$ cat src/rtl/apb_pkg.sv
// Shared types for the APB master arbiter: FSM states and the captured request bundle.
// Capture fields are sized for the widest supported bus; narrower instances use the low bits.
package apb_pkg;

    localparam int unsigned APB_PROT_WIDTH     = 3;
    localparam int unsigned APB_MAX_ADDR_WIDTH = 64;
    localparam int unsigned APB_MAX_DATA_WIDTH = 64;

    typedef enum logic [1:0] {
        StIdle,
        StSetup,
        StAccess,
        StResp
    } apb_arb_state_t;

    typedef struct packed {
        logic [APB_MAX_ADDR_WIDTH-1:0]   addr;
        logic                            write;
        logic [APB_MAX_DATA_WIDTH-1:0]   wdata;
        logic [APB_MAX_DATA_WIDTH/8-1:0] strb;
        logic [APB_PROT_WIDTH-1:0]       prot;
    } apb_req_t;

endpackage

$ cat src/rtl/rr_arbiter.sv
// Combinational round-robin search: first asserted request at or above ptr_i, wrapping to 0.
module rr_arbiter #(
    parameter int unsigned N = 4
) (
    input  logic [N-1:0]         req_i,
    input  logic [$clog2(N)-1:0] ptr_i,
    output logic [N-1:0]         gnt_o,
    output logic [$clog2(N)-1:0] idx_o,
    output logic                 any_o
);

    localparam int unsigned IdxW = $clog2(N);

    logic [N-1:0] mask;
    logic [N-1:0] req_hi;
    logic [N-1:0] sel;

    always_comb begin
        mask = '0;
        for (int unsigned i = 0; i < N; i++) begin
            mask[i] = (i >= 32'(ptr_i));
        end
        req_hi = req_i & mask;
        // Requests at or above the pointer take precedence; otherwise wrap to the bottom.
        sel    = (|req_hi) ? req_hi : req_i;
    end

    always_comb begin
        gnt_o = '0;
        idx_o = '0;
        any_o = 1'b0;
        for (int unsigned i = 0; i < N; i++) begin
            if (!any_o && sel[i]) begin
                any_o    = 1'b1;
                gnt_o[i] = 1'b1;
                idx_o    = IdxW'(i);
            end
        end
    end

endmodule

$ cat src/rtl/apb_master_arbiter.sv
// Round-robin arbiter sharing one APB master port between NUM_REQ requesters,
// sequencing SETUP/ACCESS itself and aborting transfers whose PREADY never arrives.
module apb_master_arbiter
    import apb_pkg::*;
#(
    parameter int unsigned NUM_REQ        = 4,
    parameter int unsigned ADDR_WIDTH     = 32,
    parameter int unsigned DATA_WIDTH     = 32,
    parameter int unsigned TIMEOUT_CYCLES = 256
) (
    input  logic                                clk,
    input  logic                                rst_n,

    input  logic [NUM_REQ-1:0]                  req_valid_i,
    output logic [NUM_REQ-1:0]                  req_ready_o,
    input  logic [NUM_REQ*ADDR_WIDTH-1:0]       req_addr_i,
    input  logic [NUM_REQ-1:0]                  req_write_i,
    input  logic [NUM_REQ*DATA_WIDTH-1:0]       req_wdata_i,
    input  logic [NUM_REQ*DATA_WIDTH/8-1:0]     req_strb_i,
    input  logic [NUM_REQ*APB_PROT_WIDTH-1:0]   req_prot_i,

    output logic [NUM_REQ-1:0]                  rsp_valid_o,
    input  logic [NUM_REQ-1:0]                  rsp_ready_i,
    output logic [DATA_WIDTH-1:0]               rsp_rdata_o,
    output logic                                rsp_err_o,
    output logic [$clog2(NUM_REQ)-1:0]          grant_id_o,

    output logic [ADDR_WIDTH-1:0]               m_apb_paddr_o,
    output logic                                m_apb_psel_o,
    output logic                                m_apb_penable_o,
    output logic                                m_apb_pwrite_o,
    output logic [DATA_WIDTH-1:0]               m_apb_pwdata_o,
    output logic [DATA_WIDTH/8-1:0]             m_apb_pstrb_o,
    output logic [APB_PROT_WIDTH-1:0]           m_apb_pprot_o,
    input  logic [DATA_WIDTH-1:0]               m_apb_prdata_i,
    input  logic                                m_apb_pready_i,
    input  logic                                m_apb_pslverr_i
);

    localparam int unsigned IdW       = $clog2(NUM_REQ);
    localparam int unsigned StrbW     = DATA_WIDTH / 8;
    localparam bit          TimeoutEn = (TIMEOUT_CYCLES != 0);
    localparam int unsigned CntW      = TimeoutEn ? $clog2(TIMEOUT_CYCLES + 1) : 1;

    if (NUM_REQ < 2 || (DATA_WIDTH % 8) != 0 || ADDR_WIDTH > APB_MAX_ADDR_WIDTH ||
        DATA_WIDTH > APB_MAX_DATA_WIDTH) begin : gen_bad_params
        $error("apb_master_arbiter: unsupported parameter set");
    end

    apb_arb_state_t        state_q, state_d;
    apb_req_t              cap_q, cap_d;
    logic [IdW-1:0]        gid_q, gid_d;
    logic [IdW-1:0]        ptr_q, ptr_d;
    logic [CntW-1:0]       cnt_q, cnt_d;
    logic [DATA_WIDTH-1:0] rdata_q, rdata_d;
    logic                  err_q, err_d;
    logic                  psel_q, psel_d;
    logic                  penable_q, penable_d;

    logic [NUM_REQ-1:0]    arb_gnt;
    logic [IdW-1:0]        arb_idx;
    logic                  arb_any;
    logic                  timeout_hit;
    logic                  unused_cap;

    rr_arbiter #(
        .N (NUM_REQ)
    ) u_rr_arbiter (
        .req_i (req_valid_i),
        .ptr_i (ptr_q),
        .gnt_o (arb_gnt),
        .idx_o (arb_idx),
        .any_o (arb_any)
    );

    always_comb begin
        state_d     = state_q;
        cap_d       = cap_q;
        gid_d       = gid_q;
        ptr_d       = ptr_q;
        cnt_d       = cnt_q;
        rdata_d     = rdata_q;
        err_d       = err_q;
        timeout_hit = TimeoutEn && (cnt_q == CntW'(TIMEOUT_CYCLES - 1));

        unique case (state_q)
            StIdle: begin
                if (arb_any) begin
                    cap_d = '0;
                    for (int unsigned i = 0; i < NUM_REQ; i++) begin
                        if (arb_gnt[i]) begin
                            cap_d.addr[ADDR_WIDTH-1:0]  = req_addr_i[i*ADDR_WIDTH +: ADDR_WIDTH];
                            cap_d.write                 = req_write_i[i];
                            cap_d.wdata[DATA_WIDTH-1:0] = req_wdata_i[i*DATA_WIDTH +: DATA_WIDTH];
                            cap_d.strb[StrbW-1:0]       = req_strb_i[i*StrbW +: StrbW];
                            cap_d.prot = req_prot_i[i*APB_PROT_WIDTH +: APB_PROT_WIDTH];
                        end
                    end
                    gid_d   = arb_idx;
                    cnt_d   = '0;
                    state_d = StSetup;
                end
            end
            StSetup: begin
                state_d = StAccess;
            end
            StAccess: begin
                // PREADY takes priority over a timeout landing in the same cycle.
                if (m_apb_pready_i) begin
                    rdata_d = cap_q.write ? '0 : m_apb_prdata_i;
                    err_d   = m_apb_pslverr_i;
                    state_d = StResp;
                end else if (TimeoutEn) begin
                    cnt_d = cnt_q + CntW'(1);
                    if (timeout_hit) begin
                        rdata_d = '0;
                        err_d   = 1'b1;
                        state_d = StResp;
                    end
                end
            end
            StResp: begin
                if (rsp_ready_i[gid_q]) begin
                    ptr_d   = (gid_q == IdW'(NUM_REQ - 1)) ? '0 : gid_q + IdW'(1);
                    state_d = StIdle;
                end
            end
            default: begin
                state_d = StIdle;
            end
        endcase

        psel_d    = (state_d == StSetup) || (state_d == StAccess);
        penable_d = (state_d == StAccess);
    end

    always_ff @(posedge clk or negedge rst_n) begin
        if (!rst_n) begin
            state_q   <= StIdle;
            cap_q     <= '0;
            gid_q     <= '0;
            ptr_q     <= '0;
            cnt_q     <= '0;
            rdata_q   <= '0;
            err_q     <= 1'b0;
            psel_q    <= 1'b0;
            penable_q <= 1'b0;
        end else begin
            state_q   <= state_d;
            cap_q     <= cap_d;
            gid_q     <= gid_d;
            ptr_q     <= ptr_d;
            cnt_q     <= cnt_d;
            rdata_q   <= rdata_d;
            err_q     <= err_d;
            psel_q    <= psel_d;
            penable_q <= penable_d;
        end
    end

    // req_ready is combinational from the arbiter, so it is gated by reset as well.
    always_comb begin
        req_ready_o = (rst_n && state_q == StIdle) ? arb_gnt : '0;
        rsp_valid_o = '0;
        if (state_q == StResp) begin
            rsp_valid_o[gid_q] = 1'b1;
        end
    end

    assign rsp_rdata_o     = rdata_q;
    assign rsp_err_o       = err_q;
    assign grant_id_o      = gid_q;

    assign m_apb_psel_o    = psel_q;
    assign m_apb_penable_o = penable_q;
    assign m_apb_paddr_o   = cap_q.addr[ADDR_WIDTH-1:0];
    assign m_apb_pwrite_o  = cap_q.write;
    assign m_apb_pwdata_o  = cap_q.wdata[DATA_WIDTH-1:0];
    assign m_apb_pstrb_o   = cap_q.strb[StrbW-1:0];
    assign m_apb_pprot_o   = cap_q.prot;

    // Upper capture bits beyond the configured widths are constant zero.
    assign unused_cap = ^cap_q;

endmodule
$ cat config.mk
export PLATFORM = ihp-sg13g2
export DESIGN_NAME = apb_master_arbiter
export DESIGN_NICKNAME = d
export VERILOG_FILES = /design/src/rtl/apb_pkg.sv /design/src/rtl/rr_arbiter.sv /design/src/rtl/apb_master_arbiter.sv
export SDC_FILE = /design/constraint.sdc
export NUM_CORES = 1
export LEC_CHECK = 0
export BUFFER_PORTS_ARGS = -buffer_cell sg13g2_buf_4
export CAP_MARGIN = 20
export CELL_PAD_IN_SITES_DETAIL_PLACEMENT = 1
export CELL_PAD_IN_SITES_GLOBAL_PLACEMENT = 1
export CORE_MARGIN = 22
export CORE_UTILIZATION = 30
export DETAILED_ROUTE_END_ITERATION = 12
export GPL_TIMING_DRIVEN = 0
export PLACE_DENSITY_LB_ADDON = 0.1
export SLEW_MARGIN = 20
export SYNTH_ARGS = -nofsm -noshare
export SYNTH_HDL_FRONTEND = slang
export SYNTH_SLANG_ARGS = --single-unit
$ cat constraint.sdc
create_clock -name clk -period 1.1 [get_ports clk]
set_clock_uncertainty 0.15 [all_clocks]
set_input_delay 0 -clock clk [delete_from_list [all_inputs] [get_ports clk]]
set_output_delay 0 -clock clk [all_outputs]
set_load 0.005 [all_outputs]
$ cat ihp-sg13g2_excerpts/config.mk
# Some lines of ihp-sg13g2/config.mk
# The design's config.mk overrides what is set with ?=.
export DONT_USE_CELLS += \
sg13g2_lgcp_1 \
sg13g2_sighold \
sg13g2_slgcp_1 \
sg13g2_dfrbp_2
export CORE_MARGIN ?= 17.5
export PLACE_DENSITY ?= 0.65
export MIN_ROUTING_LAYER    ?= Metal2
export MAX_ROUTING_LAYER    ?= Metal5
$ cat ihp-sg13g2_excerpts/tech.lef
# Some lines of ihp-sg13g2/lef/sg13g2_tech.lef
LAYER Metal1
  TYPE ROUTING ;
  DIRECTION HORIZONTAL ;
  PITCH 0.42 ;
  WIDTH 0.16 ;
END Metal1
LAYER Metal2
  TYPE ROUTING ;
  DIRECTION VERTICAL ;
  PITCH 0.48 ;
  WIDTH 0.20 ;
END Metal2
LAYER Metal3
  TYPE ROUTING ;
  DIRECTION HORIZONTAL ;
  PITCH 0.42 ;
  WIDTH 0.20 ;
END Metal3
LAYER Metal4
  TYPE ROUTING ;
  DIRECTION VERTICAL ;
  PITCH 0.48 ;
  WIDTH 0.20 ;
END Metal4
LAYER Metal5
  TYPE ROUTING ;
  DIRECTION HORIZONTAL ;
  PITCH 0.42 ;
  WIDTH 0.20 ;
END Metal5
# Some lines of ihp-sg13g2/lef/sg13g2_stdcell.lef
SITE CoreSite
  CLASS CORE ;
  SIZE 0.48 BY 3.78 ;
END CoreSite
$ cat ihp-sg13g2_excerpts/setRC.tcl
# Some lines of ihp-sg13g2/setRC.tcl
# kohm/um and pF/um, for estimates until the routed wires are extracted.
set_layer_rc -layer Metal2 -resistance 2.53519E-03 -capacitance 1.69121E-04
set_layer_rc -layer Metal3 -resistance 1.54329E-03 -capacitance 1.82832E-04
set_layer_rc -layer Metal4 -resistance 6.31424E-04 -capacitance 1.66454E-04
set_layer_rc -layer Metal5 -resistance 6.84051E-04 -capacitance 8.57431E-05
set_wire_rc -signal -resistance 2.07259E-03 -capacitance 1.73072E-04
set_wire_rc -clock -resistance 2.48603E-03 -capacitance 1.44812E-04
$ cat ihp-sg13g2_excerpts/cells.lib
/* Excerpt of the cell library that the flow read, with its values unchanged. Cells: for some kinds
   of gate, the type with the most instances after synthesis (run 1). It also covers part of the
   worst setup path after synthesis (run 1). Delay tables are given for some arcs of that path, cut
   to the rows and columns near its slews and loads. Everything else is left out. */
/* ihp-sg13g2/lib/sg13g2_stdcell_typ_1p20V_25C.lib */
library (sg13g2_stdcell_typ_1p20V_25C) {
  delay_model : table_lookup;
  capacitive_load_unit (1,pf);
  leakage_power_unit : "1pW";
  time_unit : "1ns";
  voltage_unit : "1V";
  input_threshold_pct_fall : 50;
  input_threshold_pct_rise : 50;
  nom_temperature : 25;
  nom_voltage : 1.2;
  output_threshold_pct_fall : 50;
  output_threshold_pct_rise : 50;
  slew_lower_threshold_pct_fall : 20;
  slew_lower_threshold_pct_rise : 20;
  slew_upper_threshold_pct_fall : 80;
  slew_upper_threshold_pct_rise : 80;
  operating_conditions (sg13g2_stdcell_typ_1p20V_25C) {
    process : 1;
    temperature : 25;
    voltage : 1.2;
  }
  lu_table_template (TIMING_DELAY_7x7ds1) {
    variable_1 : input_net_transition;
    variable_2 : total_output_net_capacitance;
  }
  cell (sg13g2_a21oi_2) {
    area : 14.5152;
    pin (Y) {
      direction : "output";
      function : "!((A1*A2)+B1)";
      timing () {
        related_pin : "A2";
        timing_sense : negative_unate;
        timing_type : combinational;
        cell_fall (TIMING_DELAY_7x7ds1) {
          index_1 ("0.0966, 0.174, 0.3294");
          index_2 ("0.001, 0.0468, 0.078");
          values ( \
            "0.0687005, 0.175312, 0.239961", \
            "0.0866366, 0.20758, 0.274904", \
            "0.11129, 0.26087, 0.336004" \
          );
        }
      }
    }
    pin (A1) {
      direction : "input";
      capacitance : 0.00581304;
    }
    pin (A2) {
      direction : "input";
      capacitance : 0.00608028;
    }
    pin (B1) {
      direction : "input";
      capacitance : 0.00564011;
    }
  }
  cell (sg13g2_a22oi_1) {
    area : 10.8486;
    cell_leakage_power : 138.865;
    pin (Y) {
      direction : "output";
      function : "!((A1*A2)+(B1*B2))";
    }
    pin (A1) {
      direction : "input";
      capacitance : 0.00310361;
    }
    pin (A2) {
      direction : "input";
      capacitance : 0.00309569;
    }
    pin (B1) {
      direction : "input";
      capacitance : 0.00303787;
    }
    pin (B2) {
      direction : "input";
      capacitance : 0.00301539;
    }
  }
  cell (sg13g2_buf_8) {
    area : 23.5872;
    pin (X) {
      direction : "output";
      function : "A";
      timing () {
        related_pin : "A";
        timing_sense : positive_unate;
        timing_type : combinational;
        cell_fall (TIMING_DELAY_7x7ds1) {
          index_1 ("0.0186, 0.0966, 0.174");
          index_2 ("0.001, 0.1872, 0.312");
          values ( \
            "0.0630408, 0.128584, 0.164302", \
            "0.100198, 0.166951, 0.202729", \
            "0.124937, 0.193854, 0.229647" \
          );
        }
      }
    }
    pin (A) {
      direction : "input";
      capacitance : 0.00856578;
    }
  }
  cell (sg13g2_dfrbpq_1) {
    area : 48.9888;
    cell_leakage_power : 510.516;
    pin (Q) {
      direction : "output";
      function : "IQ";
      timing () {
        related_pin : "CLK";
        timing_sense : non_unate;
        timing_type : rising_edge;
        cell_rise (TIMING_DELAY_7x7ds1) {
          index_1 ("0.0186, 0.0966");
          index_2 ("0.001, 0.0234");
          values ( \
            "0.156312, 0.221556", \
            "0.193883, 0.259702" \
          );
        }
      }
    }
    pin (CLK) {
      direction : "input";
      capacitance : 0.00276968;
    }
    pin (D) {
      direction : "input";
      capacitance : 0.00141962;
    }
    pin (RESET_B) {
      direction : "input";
      capacitance : 0.00508666;
    }
    ff (IQ,IQN) {
      clear : "RESET_B'";
      clocked_on : "CLK";
      next_state : "D";
    }
  }
  cell (sg13g2_inv_1) {
    area : 5.4432;
    cell_leakage_power : 63.0032;
    pin (Y) {
      direction : "output";
      function : "!(A)";
    }
    pin (A) {
      direction : "input";
      capacitance : 0.00286745;
    }
  }
  cell (sg13g2_nand2b_2) {
    area : 14.5152;
    pin (Y) {
      direction : "output";
      function : "!(!A_N*B)";
      timing () {
        related_pin : "A_N";
        timing_sense : positive_unate;
        timing_type : combinational;
        cell_fall (TIMING_DELAY_7x7ds1) {
          index_1 ("0.0186, 0.0966, 0.174");
          index_2 ("0.001, 0.0468");
          values ( \
            "0.0842136, 0.188233", \
            "0.122387, 0.226631", \
            "0.148539, 0.254066" \
          );
        }
      }
    }
    pin (A_N) {
      direction : "input";
      capacitance : 0.00219968;
    }
    pin (B) {
      direction : "input";
      capacitance : 0.00561566;
    }
  }
  cell (sg13g2_nand4_1) {
    area : 10.8864;
    pin (Y) {
      direction : "output";
      function : "!(A*B*C*D)";
      timing () {
        related_pin : "B";
        timing_sense : negative_unate;
        timing_type : combinational;
        cell_fall (TIMING_DELAY_7x7ds1) {
          index_1 ("0.0186, 0.0966");
          index_2 ("0.001, 0.0234, 0.039");
          values ( \
            "0.0712232, 0.249198, 0.371532", \
            "0.0971045, 0.281225, 0.404159" \
          );
        }
      }
    }
    pin (A) {
      direction : "input";
      capacitance : 0.00287103;
    }
    pin (B) {
      direction : "input";
      capacitance : 0.00301034;
    }
    pin (C) {
      direction : "input";
      capacitance : 0.00302907;
    }
    pin (D) {
      direction : "input";
      capacitance : 0.00299934;
    }
  }
  cell (sg13g2_nor2_2) {
    area : 10.8864;
    pin (Y) {
      direction : "output";
      function : "!(A+B)";
      timing () {
        related_pin : "A";
        timing_sense : negative_unate;
        timing_type : combinational;
        cell_rise (TIMING_DELAY_7x7ds1) {
          index_1 ("0.0966, 0.174");
          index_2 ("0.001, 0.0234");
          values ( \
            "0.0627281, 0.136898", \
            "0.0745904, 0.16073" \
          );
        }
      }
    }
    pin (A) {
      direction : "input";
      capacitance : 0.00580332;
    }
    pin (B) {
      direction : "input";
      capacitance : 0.00560432;
    }
  }
}
Use of the excerpt's cells after synthesis (run 1):

Cells by type
* a22oi_1: number 144, area of all instances 1562.2 sq um
* dfrbpq_1: number 122, area of all instances 5976.6 sq um
* inv_1: number 80, area of all instances 435.5 sq um
* buf_8: number 3, area of all instances 70.8 sq um
* nand4_1: number 3, area of all instances 32.7 sq um
* a21oi_2: number 2, area of all instances 29.0 sq um
* nor2_2: number 2, area of all instances 21.8 sq um
* nand2b_2: number 1, area of all instances 14.5 sq um
* other types (20): number 296, area of all instances 3407.4 sq um
* all cells: number 653, area of all instances 11550.5 sq um

Cell delays on the worst setup path before layout (run 1):

OpenSTA, ideal clock, no wires.

* path type: register -> register
* clock arrival at the launching flip-flop: 0.0000 ns

Arcs
* dfrbpq_1: timing arc CLK -> Q, transitions rise -> rise, slew at the input 0.0000 ns, fanout 6, load 0.0180 pF, cell delay 0.1968 ns
* nand4_1: timing arc B -> Y, transitions rise -> fall, slew at the input 0.0825 ns, fanout 2, load 0.0087 pF, cell delay 0.1553 ns
* nor2_2: timing arc A -> Y, transitions fall -> rise, slew at the input 0.1355 ns, fanout 5, load 0.0183 pF, cell delay 0.1307 ns
* a21oi_2: timing arc A2 -> Y, transitions rise -> fall, slew at the input 0.1022 ns, fanout 2, load 0.0050 pF, cell delay 0.0794 ns
* nand2b_2: timing arc A_N -> Y, transitions fall -> fall, slew at the input 0.0470 ns, fanout 1, load 0.0084 pF, cell delay 0.1150 ns
* buf_8: timing arc A -> X, transitions fall -> fall, slew at the input 0.0491 ns, fanout 7, load 0.0614 pF, cell delay 0.0990 ns
* buf_16: timing arc A -> X, transitions fall -> fall, slew at the input 0.0391 ns, fanout 10, load 0.0280 pF, cell delay 0.0777 ns
* a21o_1: timing arc A2 -> X, transitions fall -> fall, slew at the input 0.0219 ns, fanout 1, load 0.0014 pF, cell delay 0.1031 ns

* arrival time: 0.9570 ns
* data required time: 0.8312 ns
* slack: -0.1258 ns

==> impl_results.md, run 1 <==
* CP max stage delay at 0.19 ns
* H-tree Lvls at 5
* Xor-xnor portion of the synthesized cell area at less than 1%
* Initial antenna violation count at 0
* Setup violations, final at between 100 and 150
* Synthesized-area fraction occupied by and/or/nand/nor cells at 7.74%
* # port buffers at about 440
* Crit start category: flip-flop
* CTS sink cnt at about 120
* Mapped Area at 0.0116 sq mm
* Total GRT Usage at between 15 and 20%
* Num rows at 51
* Post-synthesis mux area share at 0.487%
* RSZ-0062 raised after global routing: true
* Worst hold slack at -0.174 ns
* Slew HR at between 80% and 90%
* Synth cell types at 28
* Worst slew pin tran at 0.350 ns
* Post-Syn Area per Cell at 17.7 sq um
* Initial DRC count at 1294
* Global-route wire length before repair at 98.1 mm
* WL Metal3 at approximately 34 mm
* WL/cell at 51.3 um
* Crit end category: flip-flop
* Routability Congestion at approximately 0.65
* Worst-path fanout max at 8
* Ys flop type: dfrbpq_1
* Pin count of the biggest net entering global routing at 17
* Non-Filler Instances at approximately 1700
* Worst path slowest cell: dfrbpq_2
* Syn Inst Count at 653
* Via/cell ratio at around 6.7
* Yosys warning count at 1
* Synth top area share at 51.7%
* CP required at 1.17 ns
* Bufs on Longest Clock Path at 3
* Seq/Total Area, Yosys at between 50% and 60%
* Max Slew Vio Count at 0
* Diode count at 0
* TritonCTS Buffers at 49
* Max-fanout violation count at 1
* Sw Pwr at between 9000 and 10000 uW
* Reg power frac at between 30% and 40%
* Drc violations at 0
* Kind of critical path: flip-flop to flip-flop
* Worst-Skew Late Latency at 0.37 ns
* Internal power at 21800 uW
* Failing checks: negative hold slack, max-fanout violations, negative setup slack
* DP HPWL at 44.0 mm
* Drt total wl at 85.0 mm
* Die H at 240 um
* Switch share at about 30%
* Largest family of logic cells by synthesized area: compound AO/OA/AOI/OAI gates
* GRT overflow at 0
* Combinational power share at 47.0%
* Crit path top cell by count: buf_16
* Initial core utilization at between 30% and 40%
* Core Util, Final at 78.8%
* Synthesis-to-finish area growth at 157%
* Clk slew on worst S/H paths at 0.03 ns
* Peak Freq at 561 MHz
* Max-cap violations at 0
* CTS tree: done
* PD cells at 1050 mW/mm^2
* Worst-path cell chain: buf_8 -> buf_16 -> nor2b_2 -> o21ai_1 -> nor2b_2 -> buf_8 -> buf_16 -> buf_1 -> buf_8 -> buf_16 -> buf_16 -> buf_16 -> a22oi_1 -> a22oi_1
* Ratio of cells with drive above 1 in the final layout at 41.8%
* Core footprint at between 0.03 and 0.04 sq mm
* Compound-Gate Fraction of Synth Area at 28.5%
* R2R depth at 14
* Setup TNS Final at -57.26 ns
* Critical path buffers and inverters at 9
* Metal4 wirelength from detailed routing at 7.90 mm
* Yosys reg bits at 122
* Die Area at 0.0577 sq mm
* Worst hold path class: input pin to flip-flop
* Tmin final at 1.78 ns
* Syn nets at 985
* Dominant cells by area after synthesis: dfrbpq_1 52%, a22oi_1 14%, a221oi_1 9.3%, inv_1 3.8%, a21o_1 3.6%
* DRT Metal2 WL at 42.6 mm
* Clock power frac at a little over a fifth
* Pre-Repair DR Iteration Count at 5
* Clock root cell: buf_8
* Cell total after placement at 1175
* VDD IR max at 20.0 mV
* Layout Nets at 1983
* Final setup margin at -0.683 ns
* IO Count at 449
* Via count at 11200
* Filler Cell Count at approximately 2000
* Die width at 240 um
* Final ANT Viol Nets at 0
* Top delay family on crit path: buffers and inverters
* Yosys top cell by area: dfrbpq_1
* Static leakage at 0.732 uW
* Well Taps at 0
* Status: finished with violations
* Vias in the first global route at 10500
* Hold Path Depth at 3
* CP Data Arrival Time at 1.85 ns
* Final Hold Viols at 1
* Fin crit share at 162%
* WP depth at 14
==> per-layer routing <==
metal	part of all wire (%)	vias up	GRT usage (%)
Metal1	-	4577	-
Metal5	0.17	-	0.0539
Metal3	40	804	23.7
Metal2	50	5779	39.5
Metal4	9.3	12	1.92
==> cell type report <==
class                           instances  area (sq um)  share of cell area [%]
Timing Repair Buffer                  952         15700                    52.8
Sequential cell                       122          5990                    20.1
Multi-Input combinational cell        385          4430                    14.9
Buffer                                 61          1640                    5.52
Clock buffer                           51          1520                    5.10
Inverter                               80           435                    1.46
Clock inverter                          6          32.7                   0.110
==> worst register-to-register path, delay by kind of cell (launching register included) <==
family                 cells  stage delay (ns)
buffers and inverters      9             0.70
AOI/OAI and AO/OA          3             0.37
and+or+nand+nor            2             0.22
DFF                        1             0.19
==> stage by stage <==
step | total power, uW | setup slack, ns | instance area [sq um]
final | 31100 | -0.683 | 29800
after global routing | 32000 | -0.748 | 29800
after CTS | 27700 | -0.544 | 27200
after global placement | 17600 | -0.360 | 18300
after floorplan | 13100 | -0.0782 | 11800
after detailed placement | 18200 | -1.03 | 18900
==> power groups by stage <==
| stage | sequential [uW] | clock, uW | combinational [uW] |
|---|---|---|---|
| floorplan | 9490 | 0 | 3590 |
| global placement | 9570 | 0 | 8070 |
| detailed placement | 9620 | 0 | 8540 |
| CTS | 9670 | 6200 | 11800 |
| global route | 10100 | 6680 | 15200 |
| finish | 10000 | 6470 | 14600 |
==> state kept, by name, summed over array words and instances (netlist names) <==
signal / flops
ptr_q: 2
m_apb_pstrb_o: 4
m_apb_penable_o: 1
m_apb_pwrite_o: 1
grant_id_o: 2
rsp_rdata_o: 32
cnt_q: 9
rsp_err_o: 1
m_apb_paddr_o: 32
m_apb_psel_o: 1
m_apb_pprot_o: 3
state_q: 2
m_apb_pwdata_o: 32
==> final timing paths <==
check / from / end / slack, ns
worst max-delay path: ptr_q[1] / m_apb_paddr_o[0] / -0.68
worst min-delay path: req_valid_i[3] / grant_id_o[1] / -0.17
worst max register to register: ptr_q[1] / m_apb_paddr_o[0] / -0.68
worst min register to register: m_apb_paddr_o[26] / m_apb_paddr_o[26] / 0.16
max in group asynchronous: rst_n / m_apb_paddr_o[7] / 0.20
min in group asynchronous: rst_n / m_apb_pwrite_o / 0.03
==> cell families after synthesis <==
group / after synthesis
and+or+nand+nor: 102
DFF: 122
muxes: 2
xor gates and xnor gates: 5
AOI/OAI and AO/OA: 276
buffers and inverters: 146
==> cell usage in the layout, fill, tap and decap left out, types with 10 or more instances in the layout <==
| cell | instances |
|---|---|
| inv_1 | 86 |
| o21ai_1 | 18 |
| a221oi_1 | 74 |
| a22oi_1 | 144 |
| dfrbpq_1 | 115 |
| a21o_1 | 33 |
| buf_16 | 93 |
| and2_1 | 37 |
| dlygate4sd3_1 | 329 |
| buf_1 | 81 |
| buf_8 | 78 |
| buf_2 | 29 |
| buf_4 | 453 |
| nand2_1 | 10 |
==> cell usage after synthesis, types with 9 or more instances <==
library cell / n
dfrbpq_1: 122
and2_1: 37
nor2b_1: 9
o21ai_1: 18
a21o_1: 33
buf_2: 39
buf_4: 15
a22oi_1: 144
nand2_1: 18
nor2_1: 14
a221oi_1: 74
inv_1: 80
==> timing repair <==
item,4_1_cts,5_1_grt
gates resized for setup,246,98
endpoints found under the setup margin,128,130
pin swaps,70,125
hold endpoints to repair,118,73
setup buffers,63,52
hold buffers,259,71
(Power assumes the default switching activity.)
==> inputs of run 2 (changes only) <==
--- a/config.mk
+++ b/config.mk
@@ -14,6 +14,7 @@
 export DETAILED_ROUTE_END_ITERATION = 12
 export GPL_TIMING_DRIVEN = 0
 export PLACE_DENSITY_LB_ADDON = 0.1
+export SKIP_CTS_REPAIR_TIMING = 1
 export SLEW_MARGIN = 20
 export SYNTH_ARGS = -nofsm -noshare
 export SYNTH_HDL_FRONTEND = slang
==> impl_results.md, run 2 (synthesis gave the netlist of run 1 again) <==
* PD cells at 1050 mW/mm^2 (about the same)
* Drc violations at 0 (unchanged)
* Commonest non-fill, non-tap cell in the layout: buf_4
* Metal4 wirelength from detailed routing at 4.73 mm (-40%)
* GRT overflow at 0 (unchanged)
* Worst-Skew Late Latency at 0.37 ns (about the same)
* Synthesis-to-finish area growth at 138%
* VDD IR max at 22.5 mV (+12%)
* TritonCTS Buffers at 49 (unchanged)
* Slew HR at 87.6% (+1.6 points)
* Max Slew Vio Count at 0 (unchanged)
* WL Metal3 at 30.2 mm (-12%)
* Worst-path cell chain: buf_8 -> buf_16 -> nor2_2 -> a21oi_2 -> a21oi_2 -> buf_8 -> buf_16 -> buf_16 -> buf_16 -> buf_16 -> a221oi_1 -> a22oi_1
* Final Hold Viols at 72 (+71)
* Peak Freq at 601 MHz (+7.1%)
* Die width at 240 um (unchanged)
* CTS sink cnt at 122 (unchanged)
* Ratio of cells with drive above 1 in the final layout at 43.1% (+1.3 points)
* Routability Congestion at 0.647 (unchanged)
* Most frequent cells in the layout: 453 x buf_4, 259 x dlygate4sd3_1, 144 x a22oi_1
* Initial antenna violation count at 0 (unchanged)
* Clk slew on worst S/H paths at 0.03 ns (about the same)
* H-tree Lvls at 5 (unchanged)
* Num rows at 51 (unchanged)
* Top delay family on crit path: compound AO/OA/AOI/OAI gates
* Core footprint at 0.0378 sq mm (unchanged)
* Clock root cell: buf_8
* Worst path slowest cell: a221oi_1
* Non-Filler Instances at 1549 (-6.5%)
* CTS tree: done
* Bufs on Longest Clock Path at 3 (unchanged)
* Initial DRC count at 807 (-38%)
* Total GRT Usage at 11.6% (-4.2 points)
* Worst hold slack at -0.279 ns (-0.105 ns)
* Status: finished with violations
* Static leakage at 0.869 uW (+19%)
* Final Power at 28800 uW (-7.5%)
* Fin crit share at 151% (-11 points)
* WL/cell at 46.1 um (-10%)
* Well Taps at 0 (unchanged)
* Final setup margin at -0.565 ns (+0.118 ns)
* Vias in the first global route at 8428 (-20%)
* Final ANT Viol Nets at 0 (unchanged)
* Pin count of the biggest net entering global routing at 17 (unchanged)
* Crit path top cell by count: buf_16
* Via count at 9937 (-11%)
* Max-cap violations at 0 (unchanged)
* Setup violations, final at 124 (-4.6%)
* Layout Nets at 1875 (-5.4%)
* Max-fanout violation count at 1 (unchanged)
* Diode count at 0 (unchanged)
* Pre-Repair DR Iteration Count at 5 (unchanged)
* DP HPWL at 44.0 mm (unchanged)
* Via/cell ratio at 6.42 (-4.9%)
* DRT Metal2 WL at 36.4 mm (-15%)
* Tmin final at 1.66 ns (-0.118 ns)
* Initial core utilization at 30.6% (unchanged)
* RSZ-0062 raised after global routing: true
* Global-route wire length before repair at 71.9 mm (-27%)
* Die Area at 0.0577 sq mm (unchanged)
* Worst slew pin tran at 0.311 ns (-0.0390 ns)
* # port buffers at 444 (unchanged)
* Crit end category: flip-flop
* Drt total wl at 71.4 mm (-16%)
* Critical path buffers and inverters at 7 (-2)
* Crit start category: flip-flop
* CP Data Arrival Time at 1.73 ns (-0.12 ns)
* IO Count at 449 (unchanged)
* Worst hold path class: input pin to flip-flop
* Cell total after placement at 1175 (unchanged)
* CP required at 1.16 ns (about the same)
* CP max stage delay at 0.25 ns (+0.06 ns)
* Die H at 240 um (unchanged)
* Kind of critical path: flip-flop to flip-flop
* Failing checks: negative hold slack, max-fanout violations, negative setup slack
* Worst-path fanout max at 8 (unchanged)
[run 2: area by class of cell]
cell class | count | area (sq um)
Buffer | 60 | 1440
Clock buffer | 51 | 1520
Clock inverter | 6 | 32.7
Fill cell | 2072 | 10200
Inverter | 80 | 435
Multi-Input combinational cell | 385 | 4410
Sequential cell | 122 | 5990
Timing Repair Buffer | 845 | 13700
[run 2: through the flow]
stage	area, sq um	setup slack, ns	TNS (ns)	hold WS (ns)	utilization (%)
after floorplan	11800	-0.0782	-2.27	-0.0604	-
after global placement	18300	-0.360	-40.74	0.0330	48.4
after detailed placement	18900	-1.03	-90.78	0.0512	49.9
after CTS	20400	-1.29	-95.10	-0.351	54.0
after global routing	27500	-0.671	-51.77	-0.289	72.9
final	27500	-0.565	-41.14	-0.279	72.9
[run 2: per-layer routing]
layer | vias to the layer above | share of wire [%] | global-route usage, %
Metal1 | 4349 | - | -
Metal2 | 5096 | 51 | 26.4
Metal3 | 482 | 42 | 20.5
Metal4 | 10 | 6.6 | 0.0681
Metal5 | - | 0.097 | 0
[run 2: path summary, 6_finish.rpt]
check / startpoint / to / slack (ns) / depth (start not counted)
min in group asynchronous: rst_n / m_apb_pwrite_o / 0.04 / 3
min: req_addr_i[29] / m_apb_paddr_o[29] / -0.28 / 3
max reg2reg: ptr_q[1] / m_apb_pwdata_o[5] / -0.56 / 12
max in group asynchronous: rst_n / m_apb_paddr_o[8] / 0.27 / 4
min reg2reg: m_apb_paddr_o[20] / m_apb_paddr_o[20] / 0.15 / 2
max: ptr_q[1] / m_apb_pwdata_o[5] / -0.56 / 12
[run 2: power breakdown]
part	switching, uW	total [uW]	internal [uW]
Combinational	5180	12700	7510
Sequential	994	9860	8870
Clock	1920	6270	4350
[run 2: worst reg2reg max path, delay by kind of cell, from the launching register on]
kind                   cells  stage delay, ns
AO/OA/AOI/OAI              4            0.58
buffers and inverters      7            0.56
flip-flops                 1            0.19
AND/OR/NAND/NOR            1            0.04
==> inputs of run 3 (changes only) <==
--- a/config.mk
+++ b/config.mk
@@ -10,7 +10,7 @@
 export CELL_PAD_IN_SITES_DETAIL_PLACEMENT = 1
 export CELL_PAD_IN_SITES_GLOBAL_PLACEMENT = 1
 export CORE_MARGIN = 22
-export CORE_UTILIZATION = 30
+export CORE_UTILIZATION = 33
 export DETAILED_ROUTE_END_ITERATION = 12
 export GPL_TIMING_DRIVEN = 0
 export PLACE_DENSITY_LB_ADDON = 0.1
==> constraint.sdc (replaced) <==
create_clock -name clk -period 1.7 [get_ports clk]
set_clock_uncertainty 0.15 [all_clocks]
set_input_delay 0 -clock clk [delete_from_list [all_inputs] [get_ports clk]]
set_output_delay 0 -clock clk [all_outputs]
set_load 0.005 [all_outputs]
==> impl_results.md, run 3 (synthesis gave the netlist of run 1 again) <==
* Drc violations at 0 (unchanged)
* Hold Path Origin: req_addr_i[121]
* Ratio of cells with drive above 1 in the final layout at 39.6% (-3.5 points)
* Well Taps at 0 (unchanged)
* Pin count of the biggest net entering global routing at 17 (unchanged)
* Commonest non-fill, non-tap cell in the layout: buf_4
* CTS tree: done
* Drt total wl at 68.0 mm (-4.8%)
* Num rows at 49 (-3.9%)
* Metal4 wirelength from detailed routing at 5.26 mm (+11%)
* Die Area at 0.0534 sq mm (-7.5%)
* Filler Cell Count at 2051 (-1.0%)
* Kind of critical path: flip-flop to flip-flop
* FF+latch area at 0.00598 sq mm (-0.21%)
* Die H at 231 um (-3.8%)
* Layout Nets at 1813 (-3.3%)
* Bufs on Longest Clock Path at 3 (unchanged)
* Worst-path fanout max at 8 (unchanged)
* TritonCTS Buffers at 49 (unchanged)
* Pre-Repair DR Iteration Count at 5 (unchanged)
* R2R depth at 10 (-2)
* Tmin final at 1.77 ns (+0.110 ns)
* Via count at 9843 (-0.95%)
* DP HPWL at 43.3 mm (-1.6%)
* CTS sink cnt at 122 (unchanged)
* Routability Congestion at 0.642 (-0.73%)
* Static leakage at 0.762 uW (-12%)
* Via/cell ratio at 6.63 (+3.3%)
* Worst-path cell chain: buf_4 -> buf_8 -> nor2_1 -> a221oi_1 -> nor2b_1 -> buf_4 -> buf_1 -> a22oi_1 -> dlygate4sd3_1 -> a22oi_1
* CP max stage delay at 0.43 ns (+0.18 ns)
* # port buffers at 444 (unchanged)
* Initial DRC count at 1101 (+36%)
* GRT overflow at 0 (unchanged)
* Worst slew pin tran at 0.265 ns (-0.0455 ns)
* Clk slew on worst S/H paths at 0.03 ns (about the same)
* Synthesis-to-finish area growth at 112%
* Worst path slowest cell: dlygate4sd3_1
* Worst hold endpoint: m_apb_paddr_o[25]
* IO Count at 449 (unchanged)
* Diode count at 0 (unchanged)
* Hold Path Depth at 3 (unchanged)
* Crit Reg-Reg Endpoint: m_apb_pstrb_o[0]
* Top layer in use: Metal5
* Final setup margin at -0.0748 ns (+0.490 ns)
* Vias in the first global route at 8470 (+0.50%)
* Footprint of the multi-input gates at 0.00433 sq mm (-1.7%)
* Worst hold path class: input pin to flip-flop
* Die width at 231 um (-3.8%)
* Cell total after placement at 1177 (+0.17%)
* Critical path buffers and inverters at 5 (-2)
* Worst-Skew Late Latency at 0.36 ns (about the same)
* RSZ-0062 raised after global routing: true
* CP Data Arrival Time at 1.85 ns (+0.12 ns)
* Final Hold Viols at 70 (-2.8%)
* H-tree Lvls at 5 (unchanged)
* DRT Metal2 WL at 35.4 mm (-2.9%)
* Non-Filler Instances at 1485 (-4.1%)
* Crit start category: flip-flop
* CP required at 1.77 ns (+0.61 ns)
* PD cells at 683 mW/mm^2 (-35%)
* Peak Freq at 563 MHz (-6.2%)
* Slew HR at 89.4% (+1.8 points)
* Max-cap violations at 0 (unchanged)
* Final Power at 16800 uW (-42%)
* Core footprint at 0.0346 sq mm (-8.4%)
* Setup violations, final at 2 (-98%)
* Initial antenna violation count at 0 (unchanged)
* Max Slew Vio Count at 0 (unchanged)
* Crit end category: flip-flop
* Most frequent cells in the layout: 459 x buf_4, 248 x dlygate4sd3_1, 144 x a22oi_1
* Max-fanout violation count at 1 (unchanged)
* Fin crit share at 104% (-47 points)
* Status: finished with violations
* WL Metal3 at 27.3 mm (-9.6%)
* Total GRT Usage at 12.6% (+0.97 points)
* Initial core utilization at 33.4% (+2.8 points)
* Register-to-Register Setup Slack at -0.07 ns (+0.49 ns)
* Top delay family on crit path: buffers and inverters
* Global-route wire length before repair at 72.8 mm (+1.2%)
* Clock root cell: buf_8
* Worst hold slack at -0.286 ns (-0.00719 ns)
* Failing checks: negative hold slack, max-fanout violations, negative setup slack
* WL/cell at 45.8 um (-0.70%)
* Final ANT Viol Nets at 0 (unchanged)
* VDD IR max at 16.4 mV (-27%)
* Worst flop-to-flop path startpoint: ptr_q[1]
run 3: cell count changes in the layout (fill, tap and decap cells not counted), sizes merged:
cell / previous run / this run
buf: 697 / 644
dlygate4sd3: 259 / 248
run 3: final cells by class:
type	count	area share, %
Sequential cell	122	24.4
Clock buffer	49	6.13
Multi-Input combinational cell	385	17.7
Inverter	80	1.78
Clock inverter	6	0.133
Timing Repair Buffer	777	46.3
Buffer	66	3.62
run 3: through the flow:
step	util, %	hold slack, ns	instance area (sq um)	setup WS, ns	setup TNS, ns
floorplan	-	-0.0604	11600	0.474	0
global placement	52.0	0.0291	18000	0.260	0
detailed placement	53.7	0.0405	18600	-0.390	-22.11
CTS	58.2	-0.349	20100	-0.520	-26.72
global route	70.9	-0.294	24500	-0.139	-0.835
finish	70.9	-0.286	24500	-0.0748	-0.0766
run 3: worst max path at each step:
| stage | slack, ns | to | depth (start not counted) | startpoint |
|---|---|---|---|---|
| after floorplan | 0.47 | rsp_rdata_o[23] | 7 | cnt_q[0] |
| after global placement | 0.26 | req_ready_o[0] | 4 | rst_n |
| after detailed placement | -0.39 | m_apb_pwdata_o[29] | 11 | state_q[1] |
| after CTS | -0.52 | req_ready_o[3] | 11 | ptr_q[1] |
| after global routing | -0.14 | m_apb_pstrb_o[0] | 10 | ptr_q[1] |
| final | -0.07 | m_apb_pstrb_o[0] | 10 | ptr_q[1] |
run 3: where the power goes:
| group | switching [uW] | internal [uW] |
|---|---|---|
| sequential | 609 | 5720 |
| clock | 1220 | 2800 |
| combinational | 3030 | 3380 |
| total | 4860 | 11900 |
run 3: per-layer routing:
metal / global-route usage [%] / vias up
Metal5: 0 / -
Metal4: 0.326 / 4
Metal3: 20.0 / 567
Metal2: 31.2 / 5052
Metal1: - / 4220
run 3: worst register-to-register path: stages, from the launching register on:
cell	delay [ns]
dfrbpq_1	0.17
buf_4	0.08
buf_8	0.08
nor2_1	0.07
a221oi_1	0.05
nor2b_1	0.11
buf_4	0.13
buf_1	0.13
a22oi_1	0.12
dlygate4sd3_1	0.43
a22oi_1	0.11
